==> src/rtl/alu_sequencer.sv <==
// alu_sequencer: multi-cycle RISC-V R/I-type sequencer driving an external ALU.
// Optional feature: define ALU_SEQ_XOR_EN to execute funct3 100 (xor) as AND then OR.
// Ports:
//   clk, rst_n                    clock, asynchronous active-low reset
//   req_valid/req_ready           request handshake (ready only in IDLE)
//   req_funct3, req_funct7b5      operation select
//   req_a, req_b                  operands (req_b[4:0] is the shift amount)
//   alu_in0, alu_in1, alu_op      external ALU operands and op code (0 when idle)
//   alu_out, alu_of               ALU result bits [30:0] and bit 31
//   rsp_valid/rsp_ready           response handshake
//   rsp_data, rsp_err             result and unsupported-funct3 flag
module alu_sequencer (
  input  logic        clk,
  input  logic        rst_n,
  input  logic        req_valid,
  output logic        req_ready,
  input  logic [2:0]  req_funct3,
  input  logic        req_funct7b5,
  input  logic [31:0] req_a,
  input  logic [31:0] req_b,
  output logic [31:0] alu_in0,
  output logic [31:0] alu_in1,
  output logic [2:0]  alu_op,
  input  logic [30:0] alu_out,
  input  logic        alu_of,
  output logic        rsp_valid,
  input  logic        rsp_ready,
  output logic [31:0] rsp_data,
  output logic        rsp_err
);
`ifdef ALU_SEQ_XOR_EN
  typedef enum logic [2:0] {IDLE, EXEC, SHIFT, XOR2, DONE} state_e;
`else
  typedef enum logic [2:0] {IDLE, EXEC, SHIFT, DONE} state_e;
`endif
  typedef enum logic [3:0] {
    OP_ADD, OP_SUB, OP_AND, OP_OR, OP_SLT, OP_SLL, OP_SRL,
`ifdef ALU_SEQ_XOR_EN
    OP_XOR,
`endif
    OP_BAD
  } op_e;
  state_e      state_q, state_d;
  op_e         op_q, op_d, dec_op;
  logic [31:0] a_q, a_d, b_q, b_d, r_q, r_d;
  logic [4:0]  cnt_q, cnt_d;
  logic        err_q, err_d;
  always_comb begin
    dec_op = OP_BAD;
    case (req_funct3)
      3'b000: dec_op = req_funct7b5 ? OP_SUB : OP_ADD;
      3'b111: dec_op = OP_AND;
      3'b110: dec_op = OP_OR;
      3'b010: dec_op = OP_SLT;
      3'b001: dec_op = OP_SLL;
      3'b101: dec_op = OP_SRL;
`ifdef ALU_SEQ_XOR_EN
      3'b100: dec_op = OP_XOR;
`endif
      default: dec_op = OP_BAD;
    endcase
  end
  // r_q doubles as the shift working register, the xor intermediate and the
  // final response data, so only one 32-bit result register is needed.
  always_comb begin
    state_d = state_q;
    op_d    = op_q;
    a_d     = a_q;
    b_d     = b_q;
    r_d     = r_q;
    cnt_d   = cnt_q;
    err_d   = err_q;
    alu_in0 = '0;
    alu_in1 = '0;
    alu_op  = '0;
    unique case (state_q)
      IDLE: if (req_valid) begin
        a_d   = req_a;
        b_d   = req_b;
        op_d  = dec_op;
        cnt_d = req_b[4:0];
        err_d = dec_op == OP_BAD;
        r_d   = '0;
        if (dec_op == OP_BAD) state_d = DONE;
        else if (dec_op == OP_SLL || dec_op == OP_SRL) begin
          r_d     = req_a;
          state_d = (req_b[4:0] == 5'd0) ? DONE : SHIFT;
        end else state_d = EXEC;
      end
      EXEC: begin
        alu_in0 = a_q;
        alu_in1 = b_q;
        state_d = DONE;
        case (op_q)
          OP_ADD: begin
            alu_op = 3'd2;
            r_d    = {alu_of, alu_out};
          end
          OP_SUB: begin
            alu_op = 3'd3;
            r_d    = {alu_of, alu_out};
          end
          OP_AND: begin
            alu_op = 3'd0;
            r_d    = {a_q[31] & b_q[31], alu_out};
          end
          OP_OR: begin
            alu_op = 3'd1;
            r_d    = {a_q[31] | b_q[31], alu_out};
          end
          // Signs differ: the negative operand is smaller; otherwise a-b cannot overflow.
          OP_SLT: begin
            alu_op = 3'd3;
            r_d    = {31'b0, (a_q[31] ^ b_q[31]) ? a_q[31] : alu_of};
          end
`ifdef ALU_SEQ_XOR_EN
          OP_XOR: begin
            alu_op  = 3'd0;
            r_d     = {1'b0, alu_out};
            state_d = XOR2;
          end
`endif
          default: r_d = r_q;
        endcase
      end
      SHIFT: begin
        alu_in0 = r_q;
        alu_op  = (op_q == OP_SLL) ? 3'd7 : 3'd6;
        r_d     = (op_q == OP_SLL) ? {r_q[30], alu_out} : {1'b0, alu_out};
        cnt_d   = cnt_q - 5'd1;
        state_d = (cnt_q == 5'd1) ? DONE : SHIFT;
      end
`ifdef ALU_SEQ_XOR_EN
      // a^b = (a|b) & ~(a&b); bit 31 is not produced by the ALU for logic ops.
      XOR2: begin
        alu_in0 = a_q;
        alu_in1 = b_q;
        alu_op  = 3'd1;
        r_d     = {a_q[31] ^ b_q[31], alu_out & ~r_q[30:0]};
        state_d = DONE;
      end
`endif
      DONE: state_d = rsp_ready ? IDLE : DONE;
      default: state_d = IDLE;
    endcase
  end
  always_ff @(posedge clk or negedge rst_n) begin
    if (!rst_n) begin
      state_q <= IDLE;
      op_q    <= OP_ADD;
      a_q     <= '0;
      b_q     <= '0;
      r_q     <= '0;
      cnt_q   <= '0;
      err_q   <= 1'b0;
    end else begin
      state_q <= state_d;
      op_q    <= op_d;
      a_q     <= a_d;
      b_q     <= b_d;
      r_q     <= r_d;
      cnt_q   <= cnt_d;
      err_q   <= err_d;
    end
  end
  assign req_ready = state_q == IDLE;
  assign rsp_valid = state_q == DONE;
  assign rsp_data  = rsp_valid ? r_q : '0;
  assign rsp_err   = rsp_valid & err_q;
endmodule

==> config.mk <==
export PLATFORM = asap7
export DESIGN_NAME = alu_sequencer
export DESIGN_NICKNAME = d
export VERILOG_FILES = /design/src/rtl/alu_sequencer.sv
export SDC_FILE = /design/constraint.sdc
export NUM_CORES = 1
export LEC_CHECK = 0
export BUFFER_PORTS_ARGS = -buffer_cell BUFx3_ASAP7_75t_R
export CAP_MARGIN = 20
export CELL_PAD_IN_SITES_DETAIL_PLACEMENT = 0
export CELL_PAD_IN_SITES_GLOBAL_PLACEMENT = 1
export CORE_UTILIZATION = 38
export CORNER = BC
export CTS_CLUSTER_SIZE = 24
export DETAILED_ROUTE_END_ITERATION = 12
export GPL_TIMING_DRIVEN = 0
export PLACE_DENSITY = 0.74
export SYNTH_ARGS = -nofsm -noshare
export SYNTH_HDL_FRONTEND = slang
export SYNTH_SLANG_ARGS = --single-unit
==> constraint.sdc <==
# times in ps, capacitances in fF
create_clock -name clk -period 180 [get_ports clk]
set_input_delay 9 -clock clk [delete_from_list [all_inputs] [get_ports clk]]
set_output_delay 9 -clock clk [all_outputs]
set_load 1 [all_outputs]
==> impl_results.md, run 1 <==
* Critical Path, Cell by Cell: BUFx3 -> BUFx6f -> NAND2x2 -> INVx4 -> AO21x1 -> AO32x1 -> BUFx3
* Root Driver: BUFx4
* Clock sinks at between 100 and 150
* Pwr dens at 43500 nW/µm²
* Count of final setup violators at 201
* Core area at between 200 and 250 µm²
* Synth warnings at 1
* Max VDD drop at 0.0123 V
* Initial Utilization at 0.389
* Synth Register Bits at about 110
* N_diodes at 0
* CP max-delay cell: DFFASRHQNx1
* Period utilization at 1.25
* Max_cap viols at 0
* Max H-tree Level at 3
* Netlist cell types at 32
* Overall Power at around 7 mW
* Vias/cell at ~6.4
* DR WL/cell at between 2 and 2.5 µm
* Post-Synthesis Cell Area at just over 90 µm²
* Top cell by count, worst path: BUFx3
* Post-Layout Cell Count at between 1000 and 1500
* IO Port Bufs at a little over 200
* Worst-path clk slew at 23 ps
* Row count at 57
* Unrepaired setup endpoints after global routing: true
* CP endpoint kind: output port
* Seq/Total Area, Yosys at 0.434
* Relative slew slack at 0.704
* Clk Latency, worst-skew pair at just over 50 ps
* Num CTS Buffers at 9
* Die H at approximately 18 µm
* Maximum number of pins on one net before global-route repair at 47
* Die ar. at about 310 µm²
* Placed Instances at 1068
* Global-route wire length before repair at 4480 µm
* Startpoint types: flop
* Final wirelength at about 3000 µm
* Dpl hpwl at 1920 µm
* Worst slew pin tran at roughly 95 ps
* CTS tree: built
* Tot GR Track Use at 0.113
* Outcome: finished with violations
* CP max stage delay at around 50 ps
* Max Clk Rate at 4.46 GHz
* Drt pass-1 iters at 4
* Avg Inst Size Synth at between 0.1 and 0.15 µm²
* Worst Hold Class: in -> reg
* Crit path kind: reg -> out
* Die Width at 17.7 µm
* DRC errors left at 0
* Initial DRC Count at between 100 and 150
* Fraction of layout cells with a size suffix above 1 at 0.585
* Final slew viol count at 0
* WP data required at about 170 ps
* Routed vias at 8935
* Placed inst area at ~120 µm²
* CTS Buffer Depth at 2
* GP Congestion at around 0.55
* CP Data Arrival Time at 215 ps
* Top Ports at 206
* Hold Vio Cnt, Final at 0
* Critical path buffers and inverters at 4
* Syn Inst Count at around 640
* Post-route setup slack at -44.3 ps
* Final ANT Viol Nets at 0
* Clock skew at 3.99 ps
* Hold Worst Slack at approximately 3.4 ps
* P_leak at approximately 97 nW
* CP Max Fanout at 5
* Vias in the first global route at approximately 8400
* Post-route cell area at 157 µm²
* Area growth, synth to finish at 67.9%
* Failing checks: negative setup slack
* CP delay by family, top: buffers and inverters
* Final worst path period need at between 200 and 250 ps
* Final net count at approximately 1400
* GRT overflow at 0
[stage by stage]
| stage | utilization | setup TNS, ps | setup WS (ps) |
|---|---|---|---|
| 2_1_floorplan | - | -149 | -5.16 |
| 3_3_place_gp | 0.497 | -2655 | -29.0 |
| 3_5_place_dp | 0.500 | -2674 | -29.2 |
| 4_1_cts | 0.625 | -5368 | -44.3 |
| 5_1_grt | 0.653 | -7344 | -53.3 |
| 6_report | 0.653 | -6054 | -44.3 |
[synthesized netlist by cell type, drive strengths merged]
master / count / area share
OAI22: 32 / 0.050
TIEHI: 1 / 0.00047
DFFASRHQN: 107 / 0.43
OA31: 31 / 0.073
BUF: 52 / 0.050
INV: 51 / 0.025
OR4: 2 / 0.0022
AND3: 13 / 0.012
OAI21: 1 / 0.0012
NAND2: 11 / 0.012
AND2: 68 / 0.070
AO21: 74 / 0.069
AO22: 4 / 0.0056
AOI21: 2 / 0.0025
AO32: 4 / 0.0050
OR5: 2 / 0.0025
AO221: 3 / 0.0047
OR2: 2 / 0.0019
NOR2: 100 / 0.094
OA21: 38 / 0.042
OA211: 5 / 0.0062
OR3: 36 / 0.034
OA33: 1 / 0.0016
MAJ: 1 / 0.0014
[area by class of cell]
cell class                      instances  area [µm²]
Clock buffer                           10        1.09
Sequential cell                       107        40.6
Inverter                               51        2.35
Timing Repair Buffer                  529        47.3
Clock inverter                          4       0.335
Multi-Input combinational cell        431        49.4
Tie cell                              107        4.68
Tap cell                              114        3.32
Fill cell                            1257        83.3
Buffer                                 52        7.87
[cells by family (layout without fill, tap and decap cells)]
logic type / count (synthesis) / count (layout) / share of synthesized area
compound gates: 195 / 195 / 0.260
fa+ha+maj: 1 / 1 / 0.00140
buf+inv: 103 / 646 / 0.0749
flops: 107 / 107 / 0.434
other cells: 1 / 107 / 0.000468
simple gates: 234 / 235 / 0.229
[tightest hold or removal path, cell delays in order]
cell and delay [ps]:
BUFx2 11, BUFx2 12, BUFx3 11, BUFx2 12
AO21x1 14
[worst paths after layout]
kind,from,endpoint,slack [ps],cells past startpoint
hold reg to reg,err_q,err_q,52,2
max in group asynchronous,rst_n,op_q[2],93,6
setup reg to reg,state_q[0],r_q[4],-39,9
min in group asynchronous,rst_n,b_q[17],8,5
hold / removal,req_b[18],b_q[18],3,5
setup / recovery,state_q[0],alu_op[0],-44,7
[power by group]
| part | total [mW] | internal (mW) | switching [mW] | leakage [nW] |
|---|---|---|---|---|
| sequential | 1.97 | 1.57 | 0.402 | 12.4 |
| clock | 0.466 | 0.160 | 0.306 | 1.08 |
| combinational | 4.38 | 2.54 | 1.84 | 83.4 |
[layout by cell type, fill, tap and decap left out, drive strengths merged]
cell,instances
OA211,5
AO21,74
AND2,68
INV,55
OA21,38
MAJ,1
OAI21,1
AO22,4
OR5,2
NAND2,12
BUF,591
OA31,31
AO221,3
OR3,36
TIEHI,107
AND3,13
OAI22,32
OR2,2
DFFASRHQN,107
AOI21,2
NOR2,100
OA33,1
AO32,4
OR4,2
[flip-flops by register name, indices dropped and copies added (netlist names)]
name,count
err_q,1
r_q,32
b_q,32
op_q,3
state_q,2
cnt_q,5
a_q,32
[what timing repair did]
action                     in CTS  in global routing
pin swaps                      26                  8
hold buffers                  226                 42
setup buffers                  31                 11
hold endpoints to repair      214                 45
setup endpoints to repair     197                204
gates cloned                   14                  1
resized for setup             194                 41
[routing by layer]
layer	up-vias	track usage	wire length [µm]
M1	3352	-	-
M2	4897	0.252	1120
M3	562	0.234	1480
M4	124	0.0313	283
M5	0	0.0320	110
M6	0	0	0
M7	-	0	0
Power figures use the tool's default switching activity.
==> run 2: changes to the inputs <==
--- a/config.mk
+++ b/config.mk
@@ -13,8 +13,7 @@
 export CORNER = BC
 export CTS_CLUSTER_SIZE = 24
 export DETAILED_ROUTE_END_ITERATION = 12
-export GPL_TIMING_DRIVEN = 0
-export PLACE_DENSITY = 0.74
+export PLACE_DENSITY = 0.77
 export SYNTH_ARGS = -nofsm -noshare
 export SYNTH_HDL_FRONTEND = slang
 export SYNTH_SLANG_ARGS = --single-unit
==> run 2 against run 1 <==
  * The flow still finishes with violations (negative setup slack)
  * Die area did not move
  * Combinational power fell by 3%
  * Hold slack got worse by 2.6 ps
  * Routed wire length fell by 6.3%
  * Largest power group unchanged
  * Via count fell by 1.1%
  * First-iteration DRC count rose by 8.1%
  * Maximum frequency fell by 0.23%
  * Cell count fell by 0.43%
  * Core utilization fell by 0.69 points
==> impl_results.md, run 2 (same netlist as run 1, synthesis figures left out) <==
* Worst Hold Class: in -> async
* Crit path kind: reg -> reg
* Startpoint types: flop
* Critical Path, Cell by Cell: BUFx3 -> BUFx6f -> BUFx3 -> NAND2x2 -> INVx2 -> OA211x2 -> BUFx6f -> AO32x1 -> OA31x2
* Relative slew slack at 0.751
* Final worst path period need at between 200 and 250 ps
* Worst slew pin tran at roughly 80 ps
* IO Port Bufs at 205
* CP Data Arrival Time at between 200 and 300 ps
* CP delay by family, top: buffers and inverters
* Core area at 240 µm²
* Max H-tree Level at 3
* CP max stage delay at between 50 and 60 ps
* Top Ports at between 200 and 250
* Final ANT Viol Nets at 0
* Pwr dens at about 44000 nW/µm²
* Max Clk Rate at roughly 4.4 GHz
* Worst-path clk slew at 26 ps
* Max VDD drop at between 0.01 and 0.015 V
* Max_cap viols at 0
* Post-route setup slack at -44.8 ps
* WP data required at about 220 ps
* Maximum number of pins on one net before global-route repair at 44
* Vias in the first global route at around 8000
* CP Max Fanout at 8
* DR WL/cell at between 2 and 2.5 µm
* Biggest regs: a_q x32, b_q x32, r_q x32
* CP endpoint kind: flop
* Final wirelength at between 2000 and 3000 µm
* Overall Power at between 6 and 7 mW
* Die H at between 15 and 20 µm
* Placed inst area at about 120 µm²
* GP Congestion at 0.548
* Multi-input logic area at between 40 and 50 µm²
* FF/Latch Area at ~41 µm²
* Tot GR Track Use at 0.100
* Global-route wire length before repair at ~4100 µm
* Fraction of layout cells with a size suffix above 1 at 0.594
* Num CTS Buffers at 9
* Final net count at 1384
* Final slew viol count at 0
* Most frequent cells in the layout: 274 x BUFx2, 209 x BUFx3, 107 x DFFASRHQNx1, 107 x TIEHIx1, 85 x NOR2x1
* Most common cell after layout, fill and taps aside: BUFx2
* Outcome: finished with violations
* Dpl hpwl at ~1800 µm
* GRT overflow at 0
* P_leak at between 90 and 100 nW
* Post-route cell area at 155 µm²
* Row count at between 50 and 60
* Hold Vio Cnt, Final at 0
* Unrepaired setup endpoints after global routing: true
* Vias/cell at about 6.3
* Clock skew at between 3 and 4 ps
* N_diodes at 0
* Fillers at between 1000 and 1500
* Root Driver: BUFx4
* Period utilization at 1.25
* Drt pass-1 iters at 3
* CTS tree: built
* CTS Buffer Depth at 2
* DRC errors left at 0
* Clk Latency, worst-skew pair at around 51 ps
* Failing checks: negative setup slack
* Routed vias at 8836
* Clock sinks at 107
* Final Core Density at 0.646
* Area growth, synth to finish at 66.1%
* Initial Utilization at 0.389
* CP max-delay cell: DFFASRHQNx1
* Critical path buffers and inverters at 5
* Die Width at 17.7 µm
* Count of final setup violators at approximately 210
* Setup TNS at -6167 ps
* Die ar. at 313 µm²
* Initial DRC Count at 160
## run 2: cell types whose count changed in the layout (fill, tap and decap cells not counted), moves of 9 or more
cell,previous run,this run
BUFx3,200,209
NOR2x1,97,85
NOR2x2,3,15
AND2x2,3,35
AND2x4,65,33
BUFx6f,80,61
## run 2: area by class of cell
cell class | count | share of cell area
clock inverters | 5 | 0.00310
tie cells | 107 | 0.0302
flip-flops and latches | 107 | 0.261
clock buffers | 11 | 0.00855
well taps | 114 | 0.0214
inverters | 51 | 0.0154
repair buffers | 573 | 0.348
multi-input cells | 431 | 0.312
## run 2: worst min-delay path: stages
cell and delay [ps]:
BUFx2 10, BUFx2 11, BUFx2 11, BUFx3 15, BUFx6f 22
## run 2: stage by stage
step,hold WS (ps),std cells,setup WS (ps)
finish,0.792,1399,-44.8
global route,0.159,1399,-52.3
CTS,-11.4,1318,-42.7
detailed placement,11.1,1062,-5.16
global placement,11.4,1062,-2.87
floorplan,-7.90,747,-5.16
## run 2: path summary, 6_finish.rpt
path	start	end	slack (ps)	cells after the start
worst min register to register	err_q	err_q	52	2
worst max-delay path	state_q[0]	r_q[31]	-45	9
worst min-delay path	rst_n	a_q[27]	0.8	5
worst max register to register	state_q[0]	r_q[31]	-45	9
min in group clk	req_funct3[1]	op_q[2]	2	4
max in group asynchronous	rst_n	b_q[25]	146	5
## run 2: power by group
part           leakage [nW]  total (mW)  internal [mW]  switching (mW)
logic                  80.2        4.25           2.48            1.76
registers              12.4        2.00           1.57           0.428
clock network          1.44       0.530          0.205           0.325
total                  94.0        6.78           4.26            2.51
## run 2: repair_timing
action | CTS | global route
cloned | 7 | 11
setup buffers | 13 | 18
endpoints found under the hold margin | 214 | 52
gates resized for setup | 35 | 135
hold buffers | 220 | 54
pin swaps | 3 | 18
setup endpoints to repair | 133 | 206
## run 2: routing by layer
layer  wire, µm  part of all wire  vias to the layer above  global-route usage
M7            0                 0                        -                   0
M6            0                 0                        0                   0
M5          131             0.047                        0              0.0374
M4          232             0.082                      134              0.0198
M3         1410              0.50                      549               0.207
M2         1040              0.37                     4814               0.225
M1            -                 -                     3339                   -
==> run 3: changes to the inputs <==
--- a/config.mk
+++ b/config.mk
@@ -7,9 +7,10 @@
 export LEC_CHECK = 0
 export BUFFER_PORTS_ARGS = -buffer_cell BUFx3_ASAP7_75t_R
 export CAP_MARGIN = 20
-export CELL_PAD_IN_SITES_DETAIL_PLACEMENT = 0
-export CELL_PAD_IN_SITES_GLOBAL_PLACEMENT = 1
-export CORE_UTILIZATION = 38
+export CELL_PAD_IN_SITES_DETAIL_PLACEMENT = 1
+export CELL_PAD_IN_SITES_GLOBAL_PLACEMENT = 2
+export CORE_MARGIN = 1
+export CORE_UTILIZATION = 31
 export CORNER = BC
 export CTS_CLUSTER_SIZE = 24
 export DETAILED_ROUTE_END_ITERATION = 12
==> run 3 against run 2 <==
  * Sequential share of layout area fell by 0.96 points
  * Largest cell class unchanged
  * The flow still finishes with violations (negative setup slack)
  * Die area grew 20%
  * Register-to-register slack better by 3 ps
  * Critical endpoint is now alu_in0[13]
  * Sequential power is essentially flat
  * Largest power group unchanged
  * Worst setup slack improved by 0.88 ps
  * Power increased by 3.6%
  * Cell count is 3.2% higher
  * Clock power is essentially flat
  * Design area up 3.8%
  * Count of clock-buffer cells in the layout is the same
==> impl_results.md, run 3 (same netlist as run 1, synthesis figures left out) <==
* Dpl hpwl at slightly below 2000 µm
* Hold Vio Cnt, Final at 0
* DR WL/cell at 2.34 µm
* GP Congestion at about 0.57
* Clock skew at 4.86 ps
* Final worst path period need at 224 ps
* Drt pass-1 iters at 4
* IO Port Bufs at between 200 and 250
* WP data required at roughly 170 ps
* Post-Layout Cell Count at 1444
* Area growth, synth to finish at 72.5%
* Max H-tree Level at 3
* Die H at 19.4 µm
* Initial Utilization at 0.318
* Outcome: finished with violations
* Worst-path clk slew at approximately 25 ps
* P_leak at slightly below 100 nW
* Core area at just under 300 µm²
* Placed Instances at around 1100
* Routed vias at around 9300
* Unrepaired setup endpoints after global routing: true
* Relative slew slack at 0.677
* Top cell by count, worst path: BUFx3
* Die Width at 19.4 µm
* Max Clk Rate at 4.47 GHz
* Max_cap viols at 0
* Placed inst area at ~120 µm²
* Final ANT Viol Nets at 0
* WL M2 at 1240 µm
* Final slew viol count at 0
* Final net count at approximately 1400
* Crit path kind: reg -> out
* Count of final setup violators at slightly above 200
* Num CTS Buffers at 9
* Biggest regs: a_q x32, b_q x32, r_q x32
* Most frequent cells in the layout: 289 x BUFx2, 215 x BUFx3, 107 x DFFASRHQNx1, 107 x TIEHIx1, 73 x AO21x1
* Fillers at about 2100
* Period utilization at 1.24
* CTS tree: built
* Vias/cell at between 6 and 7
* Post-route cell area at approximately 160 µm²
* Critical path buffers and inverters at 5
* Final wirelength at about 3400 µm
* CP Data Arrival Time at 215 ps
* Startpoint types: flop
* Vias in the first global route at ~8300
* Pwr dens at 43600 nW/µm²
* Global-route wire length before repair at ~4400 µm
* Clock sinks at between 100 and 150
* Top Ports at 206
* Setup TNS at -7146 ps
* Max VDD drop at about 0.011 V
* Worst Hold Class: in -> async
* Failing checks: negative setup slack
* N_diodes at 0
* Critical Path, Cell by Cell: INVx1 -> BUFx3 -> NAND2x2 -> BUFx6f -> BUFx12f -> OAI22x1 -> BUFx3
* DRC errors left at 0
* Tot GR Track Use at 0.0938
* Clk Latency, worst-skew pair at 53 ps
* Root Driver: BUFx4
* Initial DRC Count at ~190
* Maximum number of pins on one net before global-route repair at 45
* M4 routed WL at ~230 µm
* CP max stage delay at between 40 and 50 ps
* Post-route setup slack at -43.9 ps
* Most common cell after layout, fill and taps aside: BUFx2
* CP endpoint kind: output port
* CTS Buffer Depth at 2
* Worst slew pin tran at between 100 and 150 ps
* Die ar. at between 300 and 400 µm²
* Fraction of layout cells with a size suffix above 1 at 0.615
* Row count at between 60 and 70
* CP Max Fanout at 9
* CP max-delay cell: DFFASRHQNx1
* CP delay by family, top: buffers and inverters
* GRT overflow at 0
* Overall Power at 7.02 mW
* M3 WL post-DR at around 1800 µm
[run 3: through the flow]
stage	worst slack [ps]	hold WS [ps]	utilization
finish	-43.9	2.08	0.548
CTS	-38.9	-12.0	0.502
global placement	-2.17	13.7	0.413
detailed placement	-5.66	18.0	0.413
floorplan	-5.16	-7.90	-
global route	-53.1	-0.124	0.548
[run 3: path summary, 6_finish.rpt]
check                                    to  slack (ps)   startpoint  depth (start not counted)
worst max-delay path            alu_in0[13]         -44   state_q[0]                          7
worst min-delay path                 a_q[7]           2        rst_n                          5
worst max register to register       a_q[5]         -42   state_q[0]                         11
worst min register to register        err_q          51        err_q                          2
max in group asynchronous           b_q[27]         139        rst_n                          5
min in group clk                    r_q[16]           3  alu_out[16]                          5
[run 3: final cells by class]
type / count / area [µm²] / area share
clock buffer: 11 / 1.22 / 0.00760
clock inverter: 5 / 0.729 / 0.00453
inverter: 51 / 2.38 / 0.0148
multi-input combinational: 432 / 50.5 / 0.313
sequential: 107 / 40.6 / 0.252
tap: 126 / 3.67 / 0.0228
tie: 107 / 4.68 / 0.0291
timing repair buffer: 605 / 57.4 / 0.356
[run 3: report_power, final]
group	internal (mW)	switching, mW
Clock	0.190	0.338
Combinational	2.61	1.85
Sequential	1.57	0.462
[run 3: worst reg2reg max path: stages (launching register included)]
cell and delay (ps):
DFFASRHQNx1 47, BUFx3 20, BUFx6f 17, BUFx6f 13
BUFx6f 11, BUFx6f 11, BUFx6f 12, AND3x4 23
BUFx6f 16, BUFx12f 14, NOR2x1 11, AO21x1 12
[run 3: layer usage]
| layer | track usage | share of wire |
|---|---|---|
| M6 | 0 | 0 |
| M3 | 0.201 | 0.52 |
| M7 | 0 | 0 |
| M5 | 0.0321 | 0.044 |
| M2 | 0.205 | 0.37 |
| M4 | 0.0172 | 0.068 |
[run 3: what timing repair did]
item                                    CTS  global route
endpoints found under the setup margin  135           190
resized for setup                       117            97
hold buffers                            224            64
gates cloned                              8            17
pin swaps                                42            27
setup buffers                            17            25
endpoints found under the hold margin   149            55
